This design was run with a modified .lib file in place of the original IHP SG13G2 PDK's. Gate delays, capacitances and power were changed (see the excerpt below), so these are not the results of the original IHP SG13G2. The PDK's .lef, .gds and wire RC files are unchanged.

`src/rtl/pipe_hazard_ctrl.sv`:
```
// Hazard controller for the 5-stage pipeline: register enables/bubbles/flush,
// ID-stage forwarding selects and the data-memory request/ack handshake with timeout.
module pipe_hazard_ctrl #(
   parameter int TIMEOUT = 16,
   parameter int CNT_W   = 16
) (
   input  logic             clock,
   input  logic             resetn,
   input  logic [4:0]       drs,
   input  logic [4:0]       drt,
   input  logic             d_use_rs,
   input  logic             d_use_rt,
   input  logic [4:0]       ern,
   input  logic             ewreg,
   input  logic             em2reg,
   input  logic [4:0]       mrn,
   input  logic             mwreg,
   input  logic             mm2reg,
   input  logic             mm_acc,
   input  logic             e_taken,
   input  logic             dmem_ack,
   output logic             wpcir,
   output logic             fd_flush,
   output logic             de_bubble,
   output logic             de_en,
   output logic             em_en,
   output logic             mw_bubble,
   output logic             dmem_req,
   output logic [1:0]       fwda,
   output logic [1:0]       fwdb,
   output logic             mem_err,
   output logic [CNT_W-1:0] stall_cycles
);

   localparam int TW = $clog2(TIMEOUT + 1);

   typedef enum logic {ST_RUN = 1'b0, ST_WAIT = 1'b1} state_t;

   state_t        state, state_nxt;
   logic [TW-1:0] timer, timer_nxt;
   logic          lu, freeze, timed_out;

   // EX-stage ALU results win over anything still in MEM.
   function automatic logic [1:0] fwd_sel(input logic [4:0] x,
                                          input logic [4:0] e_rn, input logic e_w, input logic e_ld,
                                          input logic [4:0] m_rn, input logic m_w, input logic m_ld);
      if (e_w && !e_ld && e_rn != 5'd0 && e_rn == x)
         return 2'b01;
      else if (m_w && m_rn != 5'd0 && m_rn == x)
         return m_ld ? 2'b11 : 2'b10;
      else
         return 2'b00;
   endfunction

   assign fwda = fwd_sel(drs, ern, ewreg, em2reg, mrn, mwreg, mm2reg);
   assign fwdb = fwd_sel(drt, ern, ewreg, em2reg, mrn, mwreg, mm2reg);

   assign lu = ewreg & em2reg & (ern != 5'd0) &
               (((ern == drs) & d_use_rs) | ((ern == drt) & d_use_rt));

   assign timed_out = (state == ST_WAIT) & ~dmem_ack & (timer == TW'(TIMEOUT));

   // NOTE: sequential state uses non-blocking (<=) so every register samples pre-edge values.
   always_ff @(posedge clock or negedge resetn) begin
      if (!resetn) begin
         state <= ST_RUN;
         timer <= '0;
      end else begin
         state <= state_nxt;
         timer <= timer_nxt;
      end
   end

   // NOTE: every comb output gets a default first, otherwise a missed branch infers a latch.
   always_comb begin
      state_nxt = state;
      timer_nxt = timer;
      case (state)
         ST_RUN: begin
            if (mm_acc && !dmem_ack) begin
               state_nxt = ST_WAIT;
               timer_nxt = TW'(1);
            end
         end
         ST_WAIT: begin
            if (dmem_ack || timed_out) begin
               state_nxt = ST_RUN;
               timer_nxt = '0;
            end else begin
               timer_nxt = timer + TW'(1);
            end
         end
         default: begin
            state_nxt = ST_RUN;
            timer_nxt = '0;
         end
      endcase
   end

   always_comb begin
      dmem_req  = 1'b0;
      freeze    = 1'b0;
      wpcir     = 1'b1;
      fd_flush  = 1'b0;
      de_bubble = 1'b0;
      de_en     = 1'b1;
      em_en     = 1'b1;
      mw_bubble = 1'b0;
      case (state)
         ST_RUN: begin
            dmem_req = mm_acc;
            freeze   = mm_acc & ~dmem_ack;
         end
         ST_WAIT: begin
            dmem_req = 1'b1;
            freeze   = ~dmem_ack & ~timed_out;
         end
         default: ;
      endcase
      if (freeze) begin
         wpcir     = 1'b0;
         de_en     = 1'b0;
         em_en     = 1'b0;
         mw_bubble = 1'b1;
      end else if (e_taken) begin
         fd_flush  = 1'b1;
         de_bubble = 1'b1;
      end else if (lu) begin
         wpcir     = 1'b0;
         de_bubble = 1'b1;
      end
   end

   always_ff @(posedge clock or negedge resetn) begin
      if (!resetn) begin
         mem_err      <= 1'b0;
         stall_cycles <= '0;
      end else begin
         if (timed_out)
            mem_err <= 1'b1;
         if (!wpcir && stall_cycles != {CNT_W{1'b1}})
            stall_cycles <= stall_cycles + CNT_W'(1);
      end
   end

endmodule

```
`config.mk`:
```
export PLATFORM = ihp-sg13g2
export DESIGN_NAME = pipe_hazard_ctrl
export DESIGN_NICKNAME = d
export VERILOG_FILES = /design/src/rtl/pipe_hazard_ctrl.sv
export SDC_FILE = /design/constraint.sdc
export NUM_CORES = 1
export LEC_CHECK = 0
export ABC_AREA = 1
export BUFFER_PORTS_ARGS = -buffer_cell sg13g2_buf_2
export CAP_MARGIN = 0
export CORE_UTILIZATION = 32
export CTS_CLUSTER_SIZE = 7
export DETAILED_ROUTE_END_ITERATION = 12
export GPL_TIMING_DRIVEN = 0
export LIB_FILES = /design/modified/sg13g2_stdcell_typ_1p20V_25C.lib
export PLACE_DENSITY = 0.65
export SYNTH_ARGS = -nofsm -noshare
export SYNTH_HDL_FRONTEND = slang
export SYNTH_SLANG_ARGS = --single-unit
export TNS_END_PERCENT = 50
```
`constraint.sdc`:
```
create_clock -name clock -period 1.3 [get_ports clock]
set_input_delay 0.13 -clock clock [delete_from_list [all_inputs] [get_ports clock]]
set_output_delay 0.13 -clock clock [all_outputs]
set_load 0.01 [all_outputs]
```
`ihp-sg13g2_excerpts/config.mk`:
```
# From ihp-sg13g2/config.mk (excerpt)
# A value set with ?= is a default, which the design's own settings replace.
export DONT_USE_CELLS += \
sg13g2_lgcp_1 \
sg13g2_sighold \
sg13g2_slgcp_1 \
sg13g2_dfrbp_2
export MIN_ROUTING_LAYER    ?= Metal2
export MAX_ROUTING_LAYER    ?= Metal5
```
`ihp-sg13g2_excerpts/tech.lef`:
```
# From ihp-sg13g2/lef/sg13g2_tech.lef (excerpt)
LAYER Metal1
  TYPE ROUTING ;
  DIRECTION HORIZONTAL ;
  PITCH 0.42 ;
  WIDTH 0.16 ;
END Metal1
LAYER Metal2
  TYPE ROUTING ;
  DIRECTION VERTICAL ;
  PITCH 0.48 ;
  WIDTH 0.20 ;
END Metal2
LAYER Metal3
  TYPE ROUTING ;
  DIRECTION HORIZONTAL ;
  PITCH 0.42 ;
  WIDTH 0.20 ;
END Metal3
LAYER Metal4
  TYPE ROUTING ;
  DIRECTION VERTICAL ;
  PITCH 0.48 ;
  WIDTH 0.20 ;
END Metal4
LAYER Metal5
  TYPE ROUTING ;
  DIRECTION HORIZONTAL ;
  PITCH 0.42 ;
  WIDTH 0.20 ;
END Metal5
# From ihp-sg13g2/lef/sg13g2_stdcell.lef (excerpt)
SITE CoreSite
  CLASS CORE ;
  SIZE 0.48 BY 3.78 ;
END CoreSite
```
`ihp-sg13g2_excerpts/setRC.tcl`:
```
# From ihp-sg13g2/setRC.tcl (excerpt)
# kohm/um and pF/um, for estimates until the routed wires are extracted.
set_layer_rc -layer Metal2 -resistance 2.53519E-03 -capacitance 1.69121E-04
set_layer_rc -layer Metal3 -resistance 1.54329E-03 -capacitance 1.82832E-04
set_layer_rc -layer Metal4 -resistance 6.31424E-04 -capacitance 1.66454E-04
set_layer_rc -layer Metal5 -resistance 6.84051E-04 -capacitance 8.57431E-05
set_wire_rc -signal -resistance 2.07259E-03 -capacitance 1.73072E-04
set_wire_rc -clock -resistance 2.48603E-03 -capacitance 1.44812E-04
```
`ihp-sg13g2_excerpts/modified/cells.lib`:
```
/* modified .lib: these are not the original PDK's values */
/* An excerpt, not the whole library; the values are the modified ones that the flow read. It holds,
   for a selection of cell families, the type with the most total area after synthesis. Some cells
   of the worst setup path after layout are included. Some of that path's arcs have their delay
   table, with only the index points near the path's slews and loads. The other tables are samples,
   cut to their first index points. Everything else is left out. */
/* /design/modified/sg13g2_stdcell_typ_1p20V_25C.lib (modified) */
library (sg13g2_stdcell_typ_1p20V_25C) {
  delay_model : table_lookup;
  capacitive_load_unit (1,pf);
  leakage_power_unit : "1pW";
  time_unit : "1ns";
  voltage_unit : "1V";
  nom_voltage : 1.2;
  power_lut_template (POWER_7x7ds1) {
    variable_1 : input_transition_time;
    variable_2 : total_output_net_capacitance;
  }
  lu_table_template (TIMING_DELAY_7x7ds1) {
    variable_1 : input_net_transition;
    variable_2 : total_output_net_capacitance;
  }
  power_lut_template (passive_POWER_7x1ds1) {
    variable_1 : input_transition_time;
  }
  cell (sg13g2_a21oi_1) {
    area : 9.072;
    cell_leakage_power : 120.201;
    pin (Y) {
      direction : "output";
      function : "!((A1*A2)+B1)";
      timing () {
        related_pin : "A1";
        timing_sense : negative_unate;
        timing_type : combinational;
        cell_rise (TIMING_DELAY_7x7ds1) {
          index_1 ("0.0186, 0.0966, 0.174");
          index_2 ("0.001, 0.0234");
          values ( \
            "0.0792782, 0.302008", \
            "0.122775, 0.356864", \
            "0.146585, 0.402984" \
          );
        }
      }
    }
    pin (A1) {
      direction : "input";
      capacitance : 0.00210974;
    }
    pin (A2) {
      direction : "input";
      capacitance : 0.00213464;
    }
    pin (B1) {
      direction : "input";
      capacitance : 0.0020148;
    }
  }
  cell (sg13g2_and2_1) {
    area : 9.072;
    cell_leakage_power : 121.097;
    pin (X) {
      direction : "output";
      function : "(A*B)";
      timing () {
        related_pin : "A";
        timing_sense : positive_unate;
        timing_type : combinational;
        cell_rise (TIMING_DELAY_7x7ds1) {
          index_1 ("0.0186, 0.0966, 0.174");
          index_2 ("0.001, 0.0234");
          values ( \
            "0.0755791, 0.153993", \
            "0.112275, 0.191799", \
            "0.136357, 0.216822" \
          );
        }
      }
    }
    pin (A) {
      direction : "input";
      capacitance : 0.00223745;
    }
    pin (B) {
      direction : "input";
      capacitance : 0.00223179;
    }
  }
  cell (sg13g2_buf_1) {
    area : 7.2576;
    cell_leakage_power : 135.69;
    pin (X) {
      direction : "output";
      function : "A";
    }
    pin (A) {
      direction : "input";
      capacitance : 0.00215022;
    }
  }
  cell (sg13g2_buf_16) {
    area : 45.36;
    pin (X) {
      direction : "output";
      function : "A";
      timing () {
        related_pin : "A";
        timing_sense : positive_unate;
        timing_type : combinational;
        cell_rise (TIMING_DELAY_7x7ds1) {
          index_1 ("0.0186, 0.0966");
          index_2 ("0.001, 0.3744, 0.624");
          values ( \
            "0.0509323, 0.118247, 0.158343", \
            "0.0851851, 0.153586, 0.193597" \
          );
        }
      }
    }
    pin (A) {
      direction : "input";
      capacitance : 0.0161974;
    }
  }
  cell (sg13g2_dfrbpq_1) {
    area : 48.9888;
    cell_leakage_power : 689.197;
    pin (Q) {
      direction : "output";
      function : "IQ";
    }
    pin (CLK) {
      direction : "input";
      capacitance : 0.00196647;
      internal_power () {
        rise_power (passive_POWER_7x1ds1) {
          index_1 ("0.0186, 0.0966");
          values ( \
            "0.00894791, 0.00863501" \
          );
        }
      }
    }
    pin (D) {
      direction : "input";
      capacitance : 0.00100793;
    }
    pin (RESET_B) {
      direction : "input";
      capacitance : 0.00361153;
    }
    ff (IQ,IQN) {
      clear : "RESET_B'";
      clocked_on : "CLK";
      next_state : "D";
    }
  }
  cell (sg13g2_dfrbpq_2) {
    area : 50.8032;
    pin (Q) {
      direction : "output";
      function : "IQ";
      timing () {
        related_pin : "CLK";
        timing_sense : non_unate;
        timing_type : rising_edge;
        cell_rise (TIMING_DELAY_7x7ds1) {
          index_1 ("0.0186, 0.0966");
          index_2 ("0.001, 0.0468, 0.078");
          values ( \
            "0.164129, 0.23446, 0.277148", \
            "0.200927, 0.271249, 0.313905" \
          );
        }
      }
    }
    pin (CLK) {
      direction : "input";
      capacitance : 0.00197313;
    }
    pin (D) {
      direction : "input";
      capacitance : 0.00101053;
    }
    pin (RESET_B) {
      direction : "input";
      capacitance : 0.00364281;
    }
    ff (IQ,IQN) {
      clear : "RESET_B'";
      clocked_on : "CLK";
      next_state : "D";
    }
  }
  cell (sg13g2_inv_1) {
    area : 5.4432;
    cell_leakage_power : 76.2339;
    pin (Y) {
      direction : "output";
      function : "!(A)";
    }
    pin (A) {
      direction : "input";
      capacitance : 0.00275275;
    }
  }
  cell (sg13g2_inv_2) {
    area : 7.2576;
    pin (Y) {
      direction : "output";
      function : "!(A)";
      timing () {
        related_pin : "A";
        timing_sense : negative_unate;
        timing_type : combinational;
        cell_fall (TIMING_DELAY_7x7ds1) {
          index_1 ("0.0186, 0.0966");
          index_2 ("0.001, 0.0468, 0.078");
          values ( \
            "0.0207634, 0.0860003, 0.127387", \
            "0.0410617, 0.140699, 0.186048" \
          );
        }
      }
    }
    pin (A) {
      direction : "input";
      capacitance : 0.00544788;
    }
  }
  cell (sg13g2_nand2_2) {
    area : 10.8864;
    cell_leakage_power : 223.227;
    pin (Y) {
      direction : "output";
      function : "!(A*B)";
      timing () {
        related_pin : "A";
        timing_sense : negative_unate;
        timing_type : combinational;
        cell_fall (TIMING_DELAY_7x7ds1) {
          index_1 ("0.0186, 0.0966, 0.174");
          index_2 ("0.001, 0.0468");
          values ( \
            "0.039973, 0.185021", \
            "0.0700764, 0.244634", \
            "0.0870615, 0.296414" \
          );
        }
      }
    }
    pin (A) {
      direction : "input";
      capacitance : 0.00391413;
    }
    pin (B) {
      direction : "input";
      capacitance : 0.00399919;
    }
  }
  cell (sg13g2_nor2_1) {
    area : 7.2576;
    cell_leakage_power : 107.801;
    pin (Y) {
      direction : "output";
      function : "!(A+B)";
      internal_power () {
        related_pin : "B";
        rise_power (POWER_7x7ds1) {
          index_1 ("0.0186, 0.0966");
          index_2 ("0.001, 0.0234, 0.039");
          values ( \
            "0.00126675, 0.00150368, 0.0015051", \
            "0.00121944, 0.00136004, 0.00138018" \
          );
        }
      }
    }
    pin (A) {
      direction : "input";
      capacitance : 0.00203726;
    }
    pin (B) {
      direction : "input";
      capacitance : 0.00195577;
    }
  }
  cell (sg13g2_nor2_2) {
    area : 10.8864;
    pin (Y) {
      direction : "output";
      function : "!(A+B)";
      timing () {
        related_pin : "B";
        timing_sense : negative_unate;
        timing_type : combinational;
        cell_rise (TIMING_DELAY_7x7ds1) {
          index_1 ("0.0186, 0.0966, 0.174");
          index_2 ("0.001, 0.0234");
          values ( \
            "0.0282654, 0.0903787", \
            "0.0469423, 0.12125", \
            "0.0565529, 0.147068" \
          );
        }
      }
    }
    pin (A) {
      direction : "input";
      capacitance : 0.00388822;
    }
    pin (B) {
      direction : "input";
      capacitance : 0.00375489;
    }
  }
  cell (sg13g2_o21ai_1) {
    area : 9.072;
    cell_leakage_power : 110.177;
    pin (Y) {
      direction : "output";
      function : "!((A1+A2)*B1)";
      timing () {
        related_pin : "A1";
        timing_sense : negative_unate;
        timing_type : combinational;
        cell_rise (TIMING_DELAY_7x7ds1) {
          index_1 ("0.0186, 0.0966, 0.174");
          index_2 ("0.001, 0.0234, 0.039");
          values ( \
            "0.0621626, 0.207973, 0.307815", \
            "0.0886739, 0.23811, 0.338215", \
            "0.105912, 0.263901, 0.364373" \
          );
        }
      }
    }
    pin (A1) {
      direction : "input";
      capacitance : 0.00259609;
    }
    pin (A2) {
      direction : "input";
      capacitance : 0.00257226;
    }
    pin (B1) {
      direction : "input";
      capacitance : 0.00247142;
    }
  }
  cell (sg13g2_or2_1) {
    area : 9.072;
    cell_leakage_power : 136.725;
    pin (X) {
      direction : "output";
      function : "(A+B)";
      timing () {
        related_pin : "A";
        timing_sense : positive_unate;
        timing_type : combinational;
        cell_rise (TIMING_DELAY_7x7ds1) {
          index_1 ("0.0186, 0.0966");
          index_2 ("0.001, 0.0234");
          values ( \
            "0.0913141, 0.198192", \
            "0.151519, 0.259245" \
          );
        }
      }
    }
    pin (A) {
      direction : "input";
      capacitance : 0.00209844;
    }
    pin (B) {
      direction : "input";
      capacitance : 0.00195255;
    }
  }
  cell (sg13g2_xor2_1) {
    area : 14.5152;
    cell_leakage_power : 147.854;
    pin (X) {
      direction : "output";
      function : "(A^B)";
      timing () {
        related_pin : "A";
        timing_sense : non_unate;
        timing_type : combinational;
        cell_rise (TIMING_DELAY_7x7ds1) {
          index_1 ("0.0186, 0.0966, 0.174");
          index_2 ("0.001, 0.0234");
          values ( \
            "0.071646, 0.232614", \
            "0.106554, 0.272996", \
            "0.127917, 0.306989" \
          );
        }
      }
      internal_power () {
        related_pin : "B";
        rise_power (POWER_7x7ds1) {
          index_1 ("0.0186, 0.0966, 0.174");
          index_2 ("0.001, 0.0234");
          values ( \
            "0.00734733, 0.00691441", \
            "0.00662679, 0.00656939", \
            "0.00646586, 0.00648776" \
          );
        }
      }
    }
    pin (A) {
      direction : "input";
      capacitance : 0.00379188;
    }
    pin (B) {
      direction : "input";
      capacitance : 0.0033895;
    }
  }
}
```
(results with the modified .lib)
The excerpt's cells in the synthesized netlist

Instances and area:

| cell             | number | area of all instances (µm²) |
|---|---|---|
| dfrbpq_1         | 23     | 1126.7 |
| nor2_1           | 42     | 304.8 |
| xor2_1           | 16     | 232.2 |
| inv_1            | 42     | 228.6 |
| nor2_2           | 20     | 217.7 |
| a21oi_1          | 5      | 45.4 |
| nand2_2          | 4      | 43.5 |
| o21ai_1          | 4      | 36.3 |
| buf_1            | 3      | 21.8 |
| and2_1           | 1      | 9.1 |
| or2_1            | 1      | 9.1 |
| other types (14) | 67     | 747.4 |
| all cells        | 228    | 3022.7 |

Slew, load and delay along the final worst setup path

With extracted wires. A load is pins plus wire; the timer also models wire resistance, so a delay can differ from the table's value at that load.

Kind: register -> register
Launch clock arrival: 0.1670 ns

Arcs:

| cell     | arc    | edges      | wire delay to the input (ns) | slew at the input (ns) | load (pF) | arc delay (ns) |
|---|---|---|---|---|---|---|
| dfrbpq_2 | CLK->Q | rise->rise | 0.0000                       | 0.0358                 | 0.0178    | 0.1980 |
| inv_2    | A->Y   | rise->fall | 0.0002                       | 0.0478                 | 0.0107    | 0.0450 |
| nor4_2   | A->Y   | fall->rise | 0.0000                       | 0.0318                 | 0.0080    | 0.1436 |
| nand2_2  | B->Y   | rise->fall | 0.0001                       | 0.1176                 | 0.0084    | 0.1152 |
| nor4_2   | D->Y   | fall->rise | 0.0001                       | 0.0694                 | 0.0107    | 0.1246 |
| nand2_2  | A->Y   | rise->fall | 0.0001                       | 0.1361                 | 0.0094    | 0.1142 |
| nor3_2   | C->Y   | fall->rise | 0.0001                       | 0.0831                 | 0.0074    | 0.0867 |
| nand2_2  | A->Y   | rise->fall | 0.0000                       | 0.0816                 | 0.0042    | 0.0761 |
| nor3_2   | C->Y   | fall->rise | 0.0000                       | 0.0526                 | 0.0171    | 0.1183 |
| buf_2    | A->X   | rise->rise | 0.0001                       | 0.1273                 | 0.0152    | 0.1141 |
| buf_8    | A->X   | rise->rise | 0.0002                       | 0.0409                 | 0.0269    | 0.0698 |
| buf_16   | A->X   | rise->rise | 0.0004                       | 0.0247                 | 0.0453    | 0.0615 |
| nor3_2   | C->Y   | rise->fall | 0.0001                       | 0.0227                 | 0.0074    | 0.0279 |
| nor2_2   | B->Y   | fall->rise | 0.0001                       | 0.0390                 | 0.0057    | 0.0470 |

Arrival time: 1.5106 ns
Data required time: 1.3496 ns
Path slack: -0.1610 ns

(results with the modified .lib)
==> results.py <==
metrics = {
    "yosys": {
        "ys_seq_area_share_pct": 37.3,
        "yosysWarnings": 1,
        "yosysTopAreaCell": "dfrbpq_1",
        "syn-instance-count": 228,
        "ys_top_cells_by_area": "dfrbpq_1 37%, nor2_1 10%, xor2_1 7.7%, inv_1 7.6%, nor2_2 7.2%",
        "ys_ff_latch": 23,
        "yosysTopAreaCellShare_pct": 37.3,
        "synth_area_per_cell_um2": 13.3,
        "synth.net_count": 259,
        "synth_area_mm2": 0.00302,
        "synth.distinct_cells": 25,
    },
    "floorplan": {
        "n_tap_cell": 0,
        "die-area_mm2": 0.0175,
        "fp.dieH_um": 132,
        "top_level_ports": 59,
        "core_mm2": 0.00912,
        "fp-row-count": 25,
        "start_util_pct": 33.2,
        "fp.dieW_um": 132,
    },
    "global_route": {
        "grt_overflow": 0,
        "grt.total_usage_pct": 5.46,
        "grt_pass1_wl_um": 10700,
        "grt_max_degree": 9,
        "grt_antenna_before_repair": 0,
        "grt_pass1_vias": 1754,
    },
    "cells_and_area": {
        "final_core_util_pct": 47.2,
        "layout_commonest_cell": "buf_2",
        "insertedDiodeCount": 0,
        "mostFrequentLayoutCells": "64 x buf_2, 39 x inv_1, 39 x buf_1",
        "syn_to_final_growth_pct": 42.3,
        "design_area_mm2": 0.00430,
        "drive_gt1_share_pct": 39.6,
        "final_nets": 371,
    },
    "route": {
        "drc": 0,
        "route.metal3.wl_um": 2910,
        "avgViaCountPerCell": 5.01,
        "vias": 1710,
        "wl_per_cell_um": 21.1,
        "wirelength_metal2_um": 4090,
        "dr.first_iter.drc_count": 64,
        "dr_wl_metal4_um": 184,
        "wl_um": 7180,
        "first_pass_iters": 4,
        "ant_nets": 0,
        "top_layer": "Metal4",
    },
    "sta": {
        "slew_viol_final": 0,
        "finalSetupTns_ps": -2110,
        "slew_headroom_pct": 92.5,
        "fmax_mhz": 684,
        "rsz0062_at_grt": "true",
        "setup_viol": 19,
        "hold_viol_final": 0,
        "setup_slack_ps": -161,
        "worst_slew_pin_slew_ps": 187,
        "drv_fanout": 0,
        "finalCritPeriodShare_pct": 112,
        "fin_crit_ps": 1460,
        "finalClockSkew_ps": 6.56,
    },
    "power": {
        "power_mw": 2.13,
        "ir_drop_mv": 5.21,
        "p_sw_share_pct": 32.3,
        "p_sw_mw": 0.688,
        "p_clk_share_pct": 11.3,
        "p_per_area_mw_per_mm2": 495,
        "power_frac_comb_pct": 35.6,
        "pwr-share-seq_pct": 53.0,
        "p_leak_nw": 375,
        "p_int_mw": 1.44,
    },
    "run": {
        "cap_violations": 0,
    },
    "setup_path": {
        "arrival_ps": 1510,
        "cp_num_buf_inv": 4,
        "cp_slowest_cell": "dfrbpq_2",
        "required_ps": 1350,
        "crit_chain": "inv_2, nor4_2, nand2_2, nor4_2, nand2_2, nor3_2, nand2_2, nor3_2, buf_2, buf_8, buf_16, nor3_2, nor2_2",
        "startpoint": "stall_cycles[3]",
        "endpoint_kind": "flop",
        "worstSetupPathType": "flop to flop",
        "crit_fanout": 8,
        "critPathTopFamily": "simple AND/OR/NAND/NOR gates",
        "cpPeakStageDelay_ps": 200,
        "cp-start-kind": "flop",
        "r2r-start": "stall_cycles[3]",
    },
    "placed_design": {
        "port_buffers": 58,
        "place.detailed.hpwl_um": 5150,
        "gp_congestion": 0.574,
        "dp_slack_ps": -419,
        "postPlaceCellArea_mm2": 0.00362,
    },
    "worst_hold_path": {
        "hp-class": "input port to flop",
        "holdCritStartpoint": "dmem_ack",
    },
    "clocking": {
        "path_clk_slew_ps": 40,
        "clkLatencyLatePin_ps": 170,
        "cts_hold_buffers": 0,
        "clock-sinks": 23,
        "cts_buffers": 5,
        "root_buffer": "buf_4",
        "cts-htree-levels": 2,
        "clockBufferDepth": 2,
        "cts_tree": "built",
    },
    "outcome": {
        "outcome": "finished, violations left",
        "failed_checks": "negative setup slack",
    },
}
worst reg2reg max path, stage by stage, from the launching register on:
cell and delay [ps]:
dfrbpq_2 200, inv_2 50, nor4_2 140, nand2_2 120
nor4_2 120, nand2_2 110, nor3_2 90, nand2_2 80
nor3_2 120, buf_2 110, buf_8 70, buf_16 60
nor3_2 30, nor2_2 50
state kept, by name (all words and copies together), names as in the netlist:
name	count
state	1
mem_err	1
stall_cycles	16
timer	5
per-layer routing:
metal   global-route usage (%)  up-vias
Metal1                       -      959
Metal2                    14.1      707
Metal3                    8.43       44
Metal4                       0        0
Metal5                       0        -
power groups by stage:
stage | combinational (mW) | sequential (mW) | clock [mW]
final | 0.759 | 1.13 | 0.242
after global routing | 0.860 | 1.15 | 0.282
after CTS | 0.711 | 1.13 | 0.253
after detailed placement | 0.624 | 1.15 | 0
after global placement | 0.602 | 1.14 | 0
after floorplan | 0.354 | 1.15 | 0
synthesized netlist by cell type (all sizes together):
library cell	n
a21o	2
a21oi	5
a22oi	3
and2	1
buf	5
dfrbpq	23
inv	42
nand2	9
nand3	4
nand4	2
nor2	62
nor2b	5
nor3	22
nor4	9
o21ai	4
or2	1
xnor2	13
xor2	16
stage by stage:
| stage | instances | hold WS (ps) |
|---|---|---|
| after CTS | 339 | 215 |
| after global routing | 341 | 218 |
| final | 341 | 222 |
| after global placement | 286 | 290 |
| after floorplan | 228 | 225 |
| after detailed placement | 294 | 290 |
worst paths after layout:
| check | endpoint | slack [ps] | cells after the start |
|---|---|---|---|
| hold reg to reg | stall_cycles[3] | 290 | 2 |
| hold / removal | state | 220 | 5 |
| min in group asynchronous | stall_cycles[9] | 250 | 2 |
| max in group asynchronous | stall_cycles[6] | 810 | 3 |
| setup reg to reg | stall_cycles[7] | -160 | 13 |
| setup / recovery | stall_cycles[7] | -160 | 13 |
logic make-up after synthesis:
logic type,count (synthesis),share of synthesized area (%)
and+or+nand+nor,115,35.1
DFF,23,37.3
AOI/OAI and AO/OA,14,4.62
xor gates and xnor gates,29,13.9
buffers and inverters,47,9.06
area by class of cell:
cell class / count / area, µm²
Clock buffer: 8 / 94.3
Timing Repair Buffer: 106 / 1030
Buffer: 4 / 78.0
Sequential cell: 23 / 1140
Inverter: 42 / 234
Fill cell: 555 / 4820
Multi-Input combinational cell: 158 / 1730
repair_timing:
item,4_1_cts,5_1_grt
resized for setup,33,18
setup buffers,37,12
pin swaps,20,14
endpoints found under the setup margin,18,19
Power figures use the tool's default switching activity.
